`src/rtl/shift_exec_unit.sv`:
```
// Multi-cycle SLL/SRL/SRA unit: resolves one shift-amount bit per cycle (logarithmic),
// with valid/ready handshakes toward issue and writeback.
module shift_exec_unit #(
  parameter int XLEN = 32,
  parameter int SHW  = 5
) (
  input  logic            clk,
  input  logic            rst,
  input  logic            flush,
  input  logic            in_valid,
  output logic            in_ready,
  input  logic [1:0]      op,
  input  logic [XLEN-1:0] a,
  input  logic [SHW-1:0]  shamt,
  input  logic [4:0]      rd,
  output logic            out_valid,
  input  logic            out_ready,
  output logic [XLEN-1:0] result,
  output logic [4:0]      out_rd,
  output logic            busy
);

  localparam int STEP_W = $clog2(SHW);
  localparam logic [STEP_W-1:0] LAST_STEP = STEP_W'(SHW - 1);

  typedef enum logic [1:0] {IDLE, SHIFT, DONE} state_t;

  state_t            state;
  logic [STEP_W-1:0] step;
  logic [XLEN-1:0]   wreg;
  logic [1:0]        op_q;
  logic [SHW-1:0]    shamt_q;
  logic [4:0]        rd_q;
  logic              sign_q;

  // One logarithmic stage: shift by 2^k, filling with zeros or the captured sign.
  function automatic logic [XLEN-1:0] shift_step(input logic [XLEN-1:0] w,
                                                 input logic [1:0]      o,
                                                 input logic            s,
                                                 input logic [STEP_W-1:0] k);
    logic [SHW-1:0]  amt;
    logic [XLEN-1:0] fill;
    amt  = SHW'(1) << k;
    fill = s ? ~({XLEN{1'b1}} >> amt) : '0;
    case (o)
      2'b00:   return w << amt;
      2'b01:   return w >> amt;
      2'b10:   return (w >> amt) | fill;
      default: return w;
    endcase
  endfunction

  always_ff @(posedge clk or posedge rst) begin
    if (rst) begin
      state   <= IDLE;
      step    <= '0;
      wreg    <= '0;
      op_q    <= '0;
      shamt_q <= '0;
      rd_q    <= '0;
      sign_q  <= 1'b0;
    end else if (flush) begin
      state <= IDLE;
      step  <= '0;
    end else begin
      case (state)
        IDLE: begin
          if (in_valid) begin
            wreg    <= a;
            op_q    <= op;
            shamt_q <= shamt;
            rd_q    <= rd;
            sign_q  <= a[XLEN-1];
            step    <= '0;
            state   <= SHIFT;
          end
        end
        SHIFT: begin
          if (shamt_q[step]) wreg <= shift_step(wreg, op_q, sign_q, step);
          if (step == LAST_STEP) state <= DONE;
          else                   step  <= step + STEP_W'(1);
        end
        DONE: begin
          if (out_ready) state <= IDLE;
        end
        default: state <= IDLE;
      endcase
    end
  end

  assign in_ready  = (state == IDLE);
  assign busy      = (state != IDLE);
  assign out_valid = (state == DONE);
  assign result    = wreg;
  assign out_rd    = rd_q;

endmodule

```
`config.mk`:
```
export PLATFORM = ihp-sg13g2
export DESIGN_NAME = shift_exec_unit
export DESIGN_NICKNAME = d
export VERILOG_FILES = /design/src/rtl/shift_exec_unit.sv
export SDC_FILE = /design/constraint.sdc
export NUM_CORES = 1
export LEC_CHECK = 0
export BUFFER_PORTS_ARGS = -buffer_cell sg13g2_buf_2
export CORE_MARGIN = 30
export CORE_UTILIZATION = 30
export CTS_CLUSTER_SIZE = 6
export DETAILED_ROUTE_END_ITERATION = 12
export PLACE_DENSITY = 0.54
export SKIP_LAST_GASP = 1
export SLEW_MARGIN = 0
export SYNTH_ARGS = -nofsm -noshare
export SYNTH_HDL_FRONTEND = slang
export SYNTH_SLANG_ARGS = --single-unit
export TNS_END_PERCENT = 100
```
`constraint.sdc`:
```
create_clock -name clk -period 1.4 [get_ports clk]
set_input_delay 0.07 -clock clk [delete_from_list [all_inputs] [get_ports clk]]
set_output_delay 0.07 -clock clk [all_outputs]
set_load 0.05 [all_outputs]
```
; ---- Word-level counts from Yosys, hierarchy flattened
; Cells that the tools add are included.
[word_totals]
reg_bits = 50
in_bits = 49
output_inout_bits = 40
elab_cells = 53
[classes]
n_addsub = 1
magnitude_cmp = 1
n_eq_ne = 12
shift = 4
n_mux = 16
bitwise = 3
n_reduce_logical = 9
[op_table]
columns = op, n
row1 = 32-bit two-way mux, 3
row2 = 32-bit case mux with 3 select lines, 1
row3 = 32-bit case mux with 2 select lines, 1
row4 = 32-bit inverter, 1
row5 = 32-bit bitwise OR, 1
row6 = 32-bit by 5-bit left shift with 32-bit output, 1
row7 = 32-bit by 5-bit >> shifter with 32-bit output, 1
row8 = "32-bit by 5-bit >> shifter with 32-bit output, first input constant", 1
row9 = 3-bit two-way mux, 3
row10 = "3-bit != test, second input constant", 3
row11 = 3-bit AND reduction, 3
row12 = 2-bit two-way mux, 4
row13 = 2-bit case mux with 3 select lines, 1
row14 = 3-bit case mux with 2 select lines, 1
row15 = 5-bit AND reduction, 1
row16 = "1-bit by 3-bit left shift with 5-bit output, first input constant", 1
row17 = "2-bit by 1-bit == test with 1-bit output, second input constant", 2
row18 = "2-bit == test, second input constant", 2
row19 = 2-bit zero test, 2
row20 = "3-bit by 4-bit < comparator with 1-bit output, second input constant", 1
row21 = "2-bit != test, second input constant", 2
row22 = "4-bit by 1-bit != test with 1-bit output, second input constant", 1
row23 = 2-bit nonzero test, 2
row24 = "3-bit by 1-bit adder with 3-bit output, second input constant", 1
row25 = other kinds (6), 6

; ---- Depth between registers and ports, before layout
; Gate-level depths: netlist (run 1).
[logic_depth]
ltp_word = 8
ltp_mapped = 10
mapped_depth_nobuf = 6

; ---- Least setup slack after synthesis (run 1)
; No wires, ideal clock.
[synth_path]
path_kind = reg-to-reg
from = register state[1]
to = register wreg[12], in the netlist result[12]
setup_time_ps = 127
t_arrival_ps = 1290
slack_ps = -17
stages_incl_launch_ff = 10
synth_period_minus_slack_ps = 1417
cell_sequence = dfrbpq_1 nor2_1 nand3b_1 buf_1 inv_1 a21o_1 buf_8 buf_8 o21ai_1 o21ai_1
[synth_between]
elab_chain_cells = 3
elab_cells_between_ends = 8
[synth_rtl]
columns = element, line_no
row1 = from (decl), 28  ; state_t state;
row2 = from (signal assigned), 55  ; state <= IDLE;
row3 = from (signal assigned), 63  ; state <= IDLE;
row4 = from (signal assigned), 75  ; state <= SHIFT;
row5 = 2-bit zero test (*), -
row6 = via in_ready, 11  ; output logic in_ready,
row7 = 2-bit != test (no source line) or 2-bit nonzero test (tied branches), -
row8 = 5-bit AND reduction (no source line), -
row9 = to (signal assigned), 79  ; if (shamt_q[step]) wreg <= shift_step(wreg, op_q, sign_q, step);
row10 = to (decl), 30  ; logic [XLEN-1:0] wreg;
; The timed path passes the listed nets; every way through them passes the cells marked *.
; A chain may end at the register's enable or synchronous reset.

; ---- Final worst setup path (run 1)
[layout_path]
from = register step[1]
to = register wreg[11], in the netlist result[11]
[layout_between]
elab_chain_cells = 8
elab_cells_between_ends = 14
[layout_rtl]
columns = element, line_no
row1 = from (decl), 29  ; logic [STEP_W-1:0] step;
row2 = from (signal assigned), 81  ; else step <= step + STEP_W'(1);
row3 = 1-bit by 3-bit left shift with 5-bit output, 43  ; amt = SHW'(1) << k;
row4 = 32-bit by 5-bit >> shifter with 32-bit output, 44  ; fill = s ? ~({XLEN{1'b1}} >> amt) : '0;
row5 = 32-bit inverter, 44
row6 = 32-bit two-way mux, 44
row7 = 32-bit bitwise OR, 48  ; 2'b10: return (w >> amt) | fill;
row8 = 32-bit case mux with 3 select lines, 45  ; case (o)
row9 = 32-bit two-way mux, 79
row10 = 32-bit case mux with 2 select lines, 66  ; case (state)
; Several ways; a longest one is shown, not always the timed one. The select of a mux whose other input is x is not followed.

==> results list, run 1 <==
- The endpoint identified for the worst register-to-register timing path is result[11].
* Data arrival time of the critical path: 1.43 ns
* Critical path's slowest cell: sg13g2_dfrbpq_2
* Fin nets: 1071
- Standby leakage power: 1287 nW
- In this run the most used layer during global routing was Metal2.
* Average wire length per cell after detail routing: 35.18 um
- Hold Path Class: input port to flip-flop
* PwrDens: 598.4 nW/um^2
- Worst slew pin tran: 0.2767 ns
* Mean number of vias per cell: 6.799
* Minimum clock period: 1.372 ns
* Total routing usage reported by global routing: 8.193%
- Detailed placement ended at an HPWL of 29380 um.
- The die covers 57640 um^2.
- Clock-pin slew was measured on the worst setup and hold paths at 0.03 ns.
- Global-route wire length before repair: 52820 um
* Reg2Reg Setup Slack: 0.03 ns
- The initial antenna violation count is 0.
* Largest area contributor in the synthesized netlist: sg13g2_dfrbpq_1
* Category of the worst setup path launch point: flip-flop
* Routability-driven placement congestion ratio: 0.5552
* Via count of the first global-routing pass: 6900
- Number of failing hold endpoints at the final stage: 0
- Counting cells, the worst reg-to-reg path comes to 10.
- Warnings, synthesis: 1
- Ranking of synthesized cells by area: sg13g2_dfrbpq_1, sg13g2_o21ai_1, sg13g2_a21oi_1, sg13g2_nand2_1, sg13g2_mux2_1
- Run status: completed
- Including well taps, the total number of placed cells is 998.
- Layout cell share with drive strength beyond 1: 20.27%
- Starting DRC count in detailed routing: 552
* #FFs+latches synth: 50
- Synthesis produced 791 cells.
- In the layout the commonest cells are sg13g2_buf_1, sg13g2_buf_2, sg13g2_o21ai_1.
- Once layout is complete, the cells apart from fillers number 1026.
- In the final routing, the length of wire on Metal2 measures 16990 um.
- In the detailed route, the total length drawn on Metal3 is 16550 um.
- After synthesis, the netlist uses 34 different library cells.
- Sequence of cells on the critical path: mux2_1, nand2_1, a221oi_1, buf_2, a21o_1, buf_2, buf_8, buf_16, o21ai_1, o21ai_1
- On the worst path, the slowest cell contributes a delay of 0.23 ns.
- For this block, the routed nets add up to 36100 um of wire.
- The floorplan has 47 rows.
- Max-cap violations in this run came to 0.
* VDD IR-drop max: 7.824 mV
- The repair_antennas step left the layout with diodes totalling 0.
- Setup repair after global routing could not meet its margin everywhere.
* Taps Inserted: 0
* Die Width: 240.1 um
- Floorplan die height: 240.1 um
* Count of input and output buffers: 88
- Number of CTS-inserted buffers: 9
* Maximum buffer depth of the clock tree: 2
- For the worst setup path, the data required time is 1.46 ns.
- Metal4 layer usage reported by global route: 0.4577%
- Accumulated negative setup slack: 0 ns
* Starting Density: 30.50%
- After detailed routing, the Metal4 layer carries 2472 um of wire.
- The clock drives 50 sinks.
* Reg2reg start: step[1]
* Number of max-fanout violations in the final report: 0
- First-pass iteration count of the detailed router: 5
* Post-route setup slack: 0.02817 ns
- In this run the standard cell core region covers 31890 um^2.
* Maximum clock frequency: 0.7290 GHz
* Final number of setup-violating endpoints: 0
* Metal2 global-route usage: 19.25%
- Total nets after synthesis: 840
* Area fraction of the dominant cell type after synthesis: 25.18%
* Number of placed I/O pins: 89
- Area overhead of the layout relative to synthesis: 25.33%
- Sequential cells were found to cover 25.18% of the synthesized design area.
- TritonCTS built the clock tree.
* Max Fanout on Critical Path: 8
- The clock tree synthesis step divided the H-tree into 3 levels.
- Clock latency on the worst-skew pair, taken at its later pin, is 0.19 ns.
- Clk root buf: sg13g2_buf_8
- STA classifies the critical path endpoint as a flip-flop.
- Overflow after GRT: 0
- Dpl ws: -0.1214 ns
- Final worst clock skew: 0.006609 ns
- After synthesis the cells add up to 9729 um^2.
* Final max-slew violation count: 0
* Beginning of the critical path: step[1]
* Antenna Nets Post-Route: 0
* Leading cell type in the layout, fill and taps excluded: sg13g2_buf_1
* Largest net degree at the start of global routing: 9
- In this run the tightest slew margin relative to its limit is 88.97%.
- In the routed design, unresolved DRC markers number 0.
- Critical Setup Path Class: flip-flop to flip-flop
- The routed layout has 6976 vias.
* Mapped Avg Cell Area: 12.30 um^2
* End point of the critical path: result[11]
* Final clock period utilization by the worst path: 97.99%
- Global routing consumed, on the Metal3 layer, 13.64% of the routing resources.
[through the flow]
stage | hold slack [ns] | utilization, % | cell area (um^2) | power [W]
after CTS | 0.008847 | 37.62 | 12000 | 0.007257
final | 0.03118 | 38.23 | 12190 | 0.007296
after floorplan | 0.1259 | - | 9732 | 0.004876
after detailed placement | 0.2253 | 36.81 | 11740 | 0.006310
after global placement | 0.2240 | 36.81 | 11740 | 0.006318
after global routing | 0.01513 | 38.23 | 12190 | 0.007725
[worst min path at each step]
stage	startpoint	end	slack (ns)	cells after the start
final	flush	state[1]	0.03	2
after global routing	flush	state[1]	0.02	2
after CTS	flush	state[1]	0.009	2
after detailed placement	flush	state[1]	0.23	2
after floorplan	flush	state[0]	0.13	1
after global placement	flush	state[0]	0.22	2
[report_power, final]
part	internal (W)	switching (W)	total (W)
Clock	0.000487	0.000426	0.000914
Sequential	0.00238	0.000415	0.00279
Combinational	0.00140	0.00218	0.00359
Total	0.00427	0.00303	0.00730
[synthesized netlist by cell type]
| cell type | n |
|---|---|
| sg13g2_a21o_1 | 11 |
| sg13g2_a21oi_1 | 71 |
| sg13g2_a221oi_1 | 25 |
| sg13g2_a22oi_1 | 44 |
| sg13g2_and2_1 | 5 |
| sg13g2_and3_1 | 4 |
| sg13g2_and4_1 | 1 |
| sg13g2_buf_1 | 55 |
| sg13g2_buf_2 | 38 |
| sg13g2_buf_4 | 7 |
| sg13g2_buf_8 | 6 |
| sg13g2_dfrbpq_1 | 50 |
| sg13g2_inv_1 | 25 |
| sg13g2_inv_2 | 1 |
| sg13g2_mux2_1 | 32 |
| sg13g2_mux4_1 | 7 |
| sg13g2_nand2_1 | 83 |
| sg13g2_nand2b_1 | 31 |
| sg13g2_nand2b_2 | 1 |
| sg13g2_nand3_1 | 28 |
| sg13g2_nand3b_1 | 5 |
| sg13g2_nand4_1 | 4 |
| sg13g2_nor2_1 | 43 |
| sg13g2_nor2_2 | 1 |
| sg13g2_nor2b_1 | 25 |
| sg13g2_nor2b_2 | 3 |
| sg13g2_nor3_1 | 40 |
| sg13g2_nor3_2 | 1 |
| sg13g2_nor4_1 | 8 |
| sg13g2_o21ai_1 | 125 |
| sg13g2_or2_1 | 7 |
| sg13g2_or3_1 | 2 |
| sg13g2_xnor2_1 | 1 |
| sg13g2_xor2_1 | 1 |
[layer usage]
layer	share of wire (%)	vias up
Metal4	6.8	15
Metal1	-	3317
Metal3	46	347
Metal5	0.25	-
Metal2	47	3297
[worst max-delay path: cells and delay by family (launching register included)]
| kind | cells | cell delay (ns) |
|---|---|---|
| compound gates | 4 | 0.40 |
| buf+inv | 4 | 0.39 |
| mux | 1 | 0.15 |
| flops | 1 | 0.23 |
| simple gates | 1 | 0.05 |
[cell type report]
class,count,area (um^2)
Sequential cell,50,2455
Clock buffer,9,212.3
Timing Repair Buffer,326,3166
Multi-Input combinational cell,609,6183
Clock inverter,6,32.66
Fill cell,2133,19700
Inverter,26,143.3
[flip-flops by register name, indices dropped and copies added, names as in the netlist]
| name | count |
|---|---|
| result | 32 |
| step | 3 |
| state | 2 |
| out_rd | 5 |
| op_q | 2 |
| shamt_q | 5 |
| sign_q | 1 |
[logic make-up (layout without fill, tap and decap cells)]
group	count (synthesis)	after routing	synth area share, %
AND/OR/NAND/NOR	292	292	25.83
multiplexers	39	39	8.711
buffers and inverters	132	367	11.62
XOR/XNOR	2	2	0.2984
flip-flops	50	50	25.18
AO/OA/AOI/OAI	276	276	28.35
[repair_timing]
item / in CTS / in global routing
pin swaps: 2 / 12
setup endpoints to repair: 22 / 34
setup buffers: 1 / 12
resized for setup: 2 / 24
hold buffers: 0 / 0
(Power assumes the default switching activity.)
==> run 2, diff against run 1 <==
--- a/config.mk
+++ b/config.mk
@@ -6,11 +6,13 @@
 export NUM_CORES = 1
 export LEC_CHECK = 0
 export BUFFER_PORTS_ARGS = -buffer_cell sg13g2_buf_2
+export CELL_PAD_IN_SITES_DETAIL_PLACEMENT = 2
+export CELL_PAD_IN_SITES_GLOBAL_PLACEMENT = 2
 export CORE_MARGIN = 30
 export CORE_UTILIZATION = 30
 export CTS_CLUSTER_SIZE = 6
 export DETAILED_ROUTE_END_ITERATION = 12
-export PLACE_DENSITY = 0.54
+export PLACE_DENSITY = 0.77
 export SKIP_LAST_GASP = 1
 export SLEW_MARGIN = 0
 export SYNTH_ARGS = -nofsm -noshare
==> run 2 against run 1 <==
The flow now finishes with violations (setup timing). Cell count did not move. Non-clock buffer count unchanged. Final area increased by 3.4%. Core utilization increased by 1.3 points. Global-route usage rose by 0.76 points. Clock power up 2.8%. Sequential share of layout area shrank 0.66 points. First-iteration DRC count decreased by 9.8%. Via count is 0.97% higher. Combinational power up 7.2%. Die area is the same. Worst setup slack got worse by 0.094 ns. Critical endpoint is now result[22]. Largest cell class unchanged. Highest routed layer unchanged.
==> results list, run 2 (synthesis results as in run 1) <==
- The clock insertion delay at the later pin of the skew report was 0.20 ns (about the same).
- Critical path buffers and inverters: 3 (-1)
- The well tap count was 0 (unchanged).
* Standby leakage power: 1248 nW (-3.0%)
- The average vias per placed instance was 6.865 (+0.97%).
- Via count of the first global-routing pass: 7381 (+7.0%)
- WHS Path Cells: 2 (unchanged)
- The routed wirelength normalized by instance count is 39.39 um (+12%).
* Critical Setup Path Class: flip-flop to flip-flop
- Number of flip-flops in the largest register: 32 (unchanged)
* Endpoint of the worst register-to-register path: result[22]
- Max Fanout on Critical Path: 8 (unchanged)
- The minimum clock period was 1.466 ns (+0.09377 ns).
* Total routing usage reported by global routing: 8.949% (+0.76 points)
- The clock buffer count from CTS was 9 (unchanged).
- HPWL after detailed placement: 32350 um (+10%)
- STA classifies the critical path endpoint as a flip-flop.
- Clk root buf: sg13g2_buf_8
- Fin nets: 1071 (unchanged)
- Run status: complete, but fails checks
- Traced cell by cell, the critical path runs through buf_8, buf_8, nand2b_1, a21o_1, a21o_1, nand4_1, a221oi_1, buf_2, nor3_2.
- STA classifies the critical path startpoint as a flip-flop.
- The max-cap check violation count was 0 (unchanged).
- Sinks on Clock Net: 50 (unchanged)
* Antenna diode instance count: 0 (unchanged)
* Leading cell type in the layout, fill and taps excluded: sg13g2_buf_2
- The clock skew after layout is 0.01366 ns (+0.007053 ns).
* Worst hold path endpoint: state[1]
- Layout cell share with drive strength beyond 1: 24.85% (+4.6 points)
* Count of input and output buffers: 88 (unchanged)
- Data arrival time of the critical path: 1.54 ns (+0.11 ns)
* Total Die Area: 57640 um^2 (unchanged)
- Commonest cells after routing, fill and taps aside: sg13g2_buf_2, sg13g2_buf_1, sg13g2_o21ai_1
- Number of max-fanout violations in the final report: 0 (unchanged)
- Cell area reported after detailed placement: 11640 um^2 (-0.82%)
- Dpl ws: -0.1801 ns (-0.05867 ns)
- The placeable core region came to 31890 um^2 (unchanged).
- Remaining DRCs: 0 (unchanged)
- The vertical die dimension is 240.1 um (unchanged).
- The post-route cell area is 12610 um^2 (+3.4%).
* Maximum clock frequency: 0.6823 GHz (-6.4%)
- Maximum buffer depth of the clock tree: 2 (unchanged)
* Antenna Nets Post-Route: 0 (unchanged)
- The wire length of the first global-routing pass was 58170 um (+10%).
- The total number of vias is 7044 (+0.97%).
- VDD IR-drop max: 10.46 mV (+34%)
* First-pass iteration count of the detailed router: 4 (-1)
- The residual overflow from global routing came to 0 (unchanged).
- From synthesis to final layout, the design area changed by 29.60%.
- The horizontal extent of the die is 240.1 um (unchanged).
- Worst-case reg-to-reg path depth: 9 (-1)
* Reg2Reg Setup Slack: -0.07 ns (-0.09 ns)
* Critical path's top delay family: compound AO/OA/AOI/OAI gates
- Total power: 0.007559 W (+3.6%)
- The power density over cell area is 599.5 nW/um^2 (+0.18%).
* Post-route setup slack: -0.06560 ns (-0.09377 ns)
- Clock slew at reported path FFs: 0.05 ns (+0.02 ns)
* CTS tree: done
* Required time reported for the critical path endpoint: 1.47 ns (about the same)
- Hold bufs inserted after CTS: 0 (unchanged)
- Final number of setup-violating endpoints: 8 (+8)
- The final reports fail on setup timing.
- Worst slew pin tran: 0.2786 ns (+0.001959 ns)
- The count of boundary I/O pins was 89 (unchanged).
* Number of antenna violations at the first check in global routing: 0 (unchanged)
- Count of H-tree levels built during CTS: 3 (unchanged)
* Final clock period utilization by the worst path: 104.7% (+6.7 points)
- Starting Density: 30.50% (unchanged)
- The worst hold path begins at flush.
- Reg2reg start: step[1]
* WL final: 40420 um (+12%)
- Largest stage delay on the critical path: 0.23 ns (about the same)
* Headroom to the max-slew limit: 88.89% (about the same)
* Routability-driven placement congestion ratio: 0.5470 (-1.5%)
- The number of rows created at floorplan came to 47 (unchanged).
- The min-delay analysis places its worst path in the category input port to flip-flop.
- The maximum number of pins on one net before global-route repair is 9 (unchanged).
- For this design, the slowest cell found on the critical path is sg13g2_a221oi_1.
- Unrepaired setup endpoints after global routing: true
- The number of DRC markers in iteration 0 came to 498 (-9.8%).
- Final max-slew violation count: 0 (unchanged)
- Number of failing hold endpoints at the final stage: 0 (unchanged)
==> run 2: area by class of cell <==
cell class	count	area, um^2
clock buffers	9	212.3
repair buffers	326	3415
flip-flops and latches	50	2455
multi-input cells	609	6350
clock inverters	6	32.66
fillers	2320	19290
inverters	26	143.3
==> run 2: worst max path at each step <==
stage | start | slack [ns] | cells past startpoint | end
after detailed placement | step[0] | -0.18 | 8 | result[25]
after global placement | step[0] | -0.02 | 8 | result[8]
after CTS | step[1] | -0.008 | 9 | result[6]
after global routing | step[1] | -0.11 | 9 | result[22]
final | step[1] | -0.07 | 9 | result[22]
after floorplan | state[1] | 0.17 | 9 | result[12]
==> run 2: repair_timing <==
| action | CTS | global route |
|---|---|---|
| setup buffers | 7 | 10 |
| pin swaps | 4 | 29 |
| setup endpoints to repair | 33 | 32 |
| resized for setup | 16 | 81 |
==> run 2: per-layer routing <==
| layer | vias to the layer above | routed length (um) | track usage, % | share of wire, % |
|---|---|---|---|---|
| Metal1 | 3325 | - | - | - |
| Metal2 | 3432 | 19920 | 21.38 | 49 |
| Metal3 | 278 | 18370 | 14.76 | 45 |
| Metal4 | 9 | 2085 | 0.3601 | 5.2 |
| Metal5 | - | 52 | 0 | 0.13 |
==> run 2: through the flow <==
step	setup TNS, ns	utilization (%)	hold slack (ns)	instances
2_1_floorplan	0	-	0.1259	791
3_3_place_gp	-0.1018	36.51	0.2256	994
3_5_place_dp	-3.634	36.51	0.2248	994
4_1_cts	-0.01706	37.76	0.008840	1016
5_1_grt	-2.093	39.53	0.01234	1026
6_report	-0.1257	39.53	0.02767	1026
==> run 2: report_power, final <==
group | internal (W) | switching (W)
clock network | 0.000487 | 0.000452
registers | 0.00238 | 0.000397
logic | 0.00148 | 0.00237
==> run 3, diff against run 2 <==
--- a/config.mk
+++ b/config.mk
@@ -12,7 +12,7 @@
 export CORE_UTILIZATION = 30
 export CTS_CLUSTER_SIZE = 6
 export DETAILED_ROUTE_END_ITERATION = 12
-export PLACE_DENSITY = 0.77
+export PLACE_DENSITY = 0.8
 export SKIP_LAST_GASP = 1
 export SLEW_MARGIN = 0
 export SYNTH_ARGS = -nofsm -noshare
==> constraint.sdc (replaced) <==
create_clock -name clk -period 1.3 [get_ports clk]
set_input_delay 0.065 -clock clk [delete_from_list [all_inputs] [get_ports clk]]
set_output_delay 0.065 -clock clk [all_outputs]
set_load 0.05 [all_outputs]
==> run 3 against run 2 <==
The flow still finishes with violations (setup timing). Cell count rose by 5.0%. Clock skew down 0.0061 ns. Register-to-register slack worse by 0.06 ns. Largest power group unchanged. Combinational power up 12%. Routed wire length grew 6.1%. Flip-flop and latch count is the same. Worst setup slack got worse by 0.059 ns. Sequential power up 7.6%. Global-route usage up 0.49 points. Highest routed layer unchanged. Critical path depth did not move.
==> results list, run 3 (synthesis results as in run 1) <==
- The run finished, with violations left.
- The checks that failed: setup timing.
- Unrepaired setup endpoints after global routing: true
- The total wire length came to 42890 um (+6.1%).
- Total Die Area: 57640 um^2 (unchanged)
* Hold bufs inserted after CTS: 0 (unchanged)
* Final cell count without fillers: 1077 (+5.0%)
- Final clock period utilization by the worst path: 109.5% (+4.9 points)
* Data arrival time of the critical path: 1.49 ns (-0.05 ns)
- The global router's overall resource usage is 9.439% (+0.49 points).
- The setup path with the least slack is of type flip-flop to flip-flop.
* Standby leakage power: 1231 nW (-1.4%)
- Switching share of power: 42.63% (+0.063 points)
* Starting Density: 30.50% (unchanged)
* Maximum buffer depth of the clock tree: 2 (unchanged)
- Final number of setup-violating endpoints: 31 (+23)
* Later-pin clock latency in the skew report: 0.20 ns (about the same)
- The wire length of the first global-routing pass is 61290 um (+5.4%).
* Remaining DRCs: 0 (unchanged)
- TritonCTS built the clock tree.
- The worst setup slack after placement was -0.2376 ns (-0.05749 ns).
- Category of the worst setup path launch point: flip-flop
- The instance area after placement was 12160 um^2 (+4.4%).
* Mean number of vias per cell: 6.923 (+0.84%)
* Count of vias placed by the detailed router: 7456 (+5.8%)
* Headroom to the max-slew limit: 89.10% (+0.21 points)
- The placeable core region was 31890 um^2 (unchanged).
- The horizontal extent of the die came to 240.1 um (unchanged).
* Final worst clock skew: 0.007521 ns (-0.006141 ns)
* Final max-slew violation count: 0 (unchanged)
- Overflow after GRT: 0 (unchanged)
- Taps Inserted: 0 (unchanged)
* Power share of the combinational group: 51.9% (+1.0 points)
- Number of flip-flops in the largest register: 32 (unchanged)
* Antenna diode instance count: 0 (unchanged)
* Via count of the first global-routing pass: 7617 (+3.2%)
- The slowest stage of the critical path is the sg13g2_dfrbpq_1 cell.
* Sequence of cells on the critical path: buf_2, buf_4, nor2_1, a22oi_1, buf_1, nand2_2, buf_8, a221oi_1, a22oi_1
- Switching power of the nets: 0.003543 W (+10%)
* Worst slew pin tran: 0.2733 ns (-0.005363 ns)
* Metal3 Routed Length: 18340 um (-0.11%)
* Count of input and output buffers: 88 (unchanged)
- Finished Cell Area: 13100 um^2 (+3.9%)
- The peak fanout along the critical path came to 8 (unchanged).
- The total clock sinks was 50 (unchanged).
* Count of H-tree levels built during CTS: 3 (unchanged)
* Clock network fraction of design power: 12.2% (-0.2 points)
* Minimum clock period: 1.424 ns (-0.04147 ns)
* Number of max-fanout violations in the final report: 0 (unchanged)
* HPWL after detailed placement: 33360 um (+3.1%)
* Maximum clock frequency: 0.7022 GHz (+2.9%)
* Floorplan die height: 240.1 um (unchanged)
- The hold slack was 0.03356 ns (+0.005890 ns).
- The count of endpoints failing hold in the final timing report is 0 (unchanged).
- Commonest cells after routing, fill and taps aside: sg13g2_buf_1, sg13g2_buf_2, sg13g2_o21ai_1
* Power share of the sequential group: 35.9% (-0.8 points)
- The global placer's final weighted congestion came to 0.5321 (-2.7%).
* Layout cell share with drive strength beyond 1: 23.58% (-1.3 points)
- STA classifies the critical path endpoint as a flip-flop.
- Clk root buf: sg13g2_buf_8
- The count of TritonRoute iterations in the first routing pass is 5 (+1).
* Accumulated negative setup slack: -2.089 ns (-1.963 ns)
- Starting DRC count in detailed routing: 565 (+13%)
- Largest stage delay on the critical path: 0.18 ns (-0.05 ns)
- Clock slew at reported path FFs: 0.04 ns (about the same)
- Required time reported for the critical path endpoint: 1.36 ns (-0.11 ns)
- The maximum ir drop on the vdd rail is 14.42 mV (+38%).
* Area overhead of the layout relative to synthesis: 34.61%
- The routed wirelength normalized by instance count came to 39.82 um (+1.1%).
* Number of max-cap violations: 0 (unchanged)
* Antenna Nets Post-Route: 0 (unchanged)
* Fillers: 2292 (-1.2%)
* PwrDens: 634.5 nW/um^2 (+5.8%)
- Hold Path Class: input port to flip-flop
- The number of placed instances, taps included was 1040 (+4.6%).
- The clock buffer count from CTS came to 9 (unchanged).
- The cell that appears most often on the critical path is sg13g2_a22oi_1.
- Largest net degree at the start of global routing: 9 (unchanged)
- The final worst slack was -0.1241 ns (-0.05853 ns).
* Leading cell type in the layout, fill and taps excluded: sg13g2_buf_1
- Fin nets: 1122 (+4.8%)
- Number of antenna violations at the first check in global routing: 0 (unchanged)
- The Metal4 wirelength from detailed routing was 3181 um (+53%).
- Top routing layer in use: Metal5
- Internal cell power: 0.004765 W (+9.8%)
* Metal2 wire length: 21290 um (+6.9%)
- The count of boundary I/O pins came to 89 (unchanged).
* Rows: 47 (unchanged)
==> run 3: cell count changes in the layout (fill, tap and decap cells not counted), moves of 2 or more <==
cell,before,now
sg13g2_buf_1,136,174
sg13g2_nand2_1,61,71
sg13g2_nand2_2,22,12
sg13g2_buf_8,43,51
sg13g2_buf_2,140,145
sg13g2_nor2_1,36,39
sg13g2_nor2_2,8,5
sg13g2_nor3_1,32,35
sg13g2_nor3_2,9,6
sg13g2_nor2b_1,23,21
sg13g2_nor2b_2,5,7
==> run 3: worst max-delay path, delay by kind of cell, from the launching register on <==
kind	cells	cell delay, ns
and+or+nand+nor	2	0.17
buffers and inverters	4	0.55
AOI/OAI and AO/OA	3	0.39
DFF	1	0.18
==> run 3: stage by stage <==
| stage | utilization, % | power (W) |
|---|---|---|
| 2_1_floorplan | - | 0.005251 |
| 3_3_place_gp | 38.12 | 0.006859 |
| 3_5_place_dp | 38.12 | 0.007008 |
| 4_1_cts | 40.45 | 0.008181 |
| 5_1_grt | 41.06 | 0.008738 |
| 6_report | 41.06 | 0.008309 |
==> run 3: routing by layer <==
layer / track usage, % / vias to the layer above
Metal5: 0 / -
Metal4: 0.8929 / 13
Metal3: 14.75 / 382
Metal2: 23.09 / 3642
Metal1: - / 3419
==> run 3: path summary, 6_finish.rpt <==
| path | start | endpoint | slack [ns] | depth (start not counted) |
|---|---|---|---|---|
| setup / recovery | step[2] | result[21] | -0.12 | 9 |
| hold / removal | op[1] | op_q[1] | 0.03 | 3 |
| setup reg to reg | step[2] | result[21] | -0.12 | 9 |
| hold reg to reg | out_rd[2] | out_rd[2] | 0.32 | 1 |
| max in group asynchronous | rst | result[15] | 0.70 | 4 |
| min in group asynchronous | rst | result[24] | 0.26 | 2 |
==> run 3: power groups by stage <==
| stage | logic, W | clock network [W] | registers [W] |
|---|---|---|---|
| after floorplan | 0.00204 | 0 | 0.00322 |
| after global placement | 0.00389 | 0 | 0.00297 |
| after detailed placement | 0.00402 | 0 | 0.00299 |
| after CTS | 0.00417 | 0.00103 | 0.00297 |
| after global routing | 0.00461 | 0.00110 | 0.00302 |
| final | 0.00431 | 0.00102 | 0.00298 |
==> run 3: final cells by class <==
type                            instances  area (um^2)  area share (%)
Multi-Input combinational cell        609         6300           48.10
Clock buffer                            9        212.3           1.621
Inverter                               26        143.3           1.094
Clock inverter                          6        32.66          0.2494
Sequential cell                        50         2453           18.73
Timing Repair Buffer                  377         3955           30.20
==> run 3: repair_timing <==
action	4_1_cts	5_1_grt
pin swaps	22	16
setup buffers	16	8
gates resized for setup	62	24
endpoints found under the setup margin	35	35
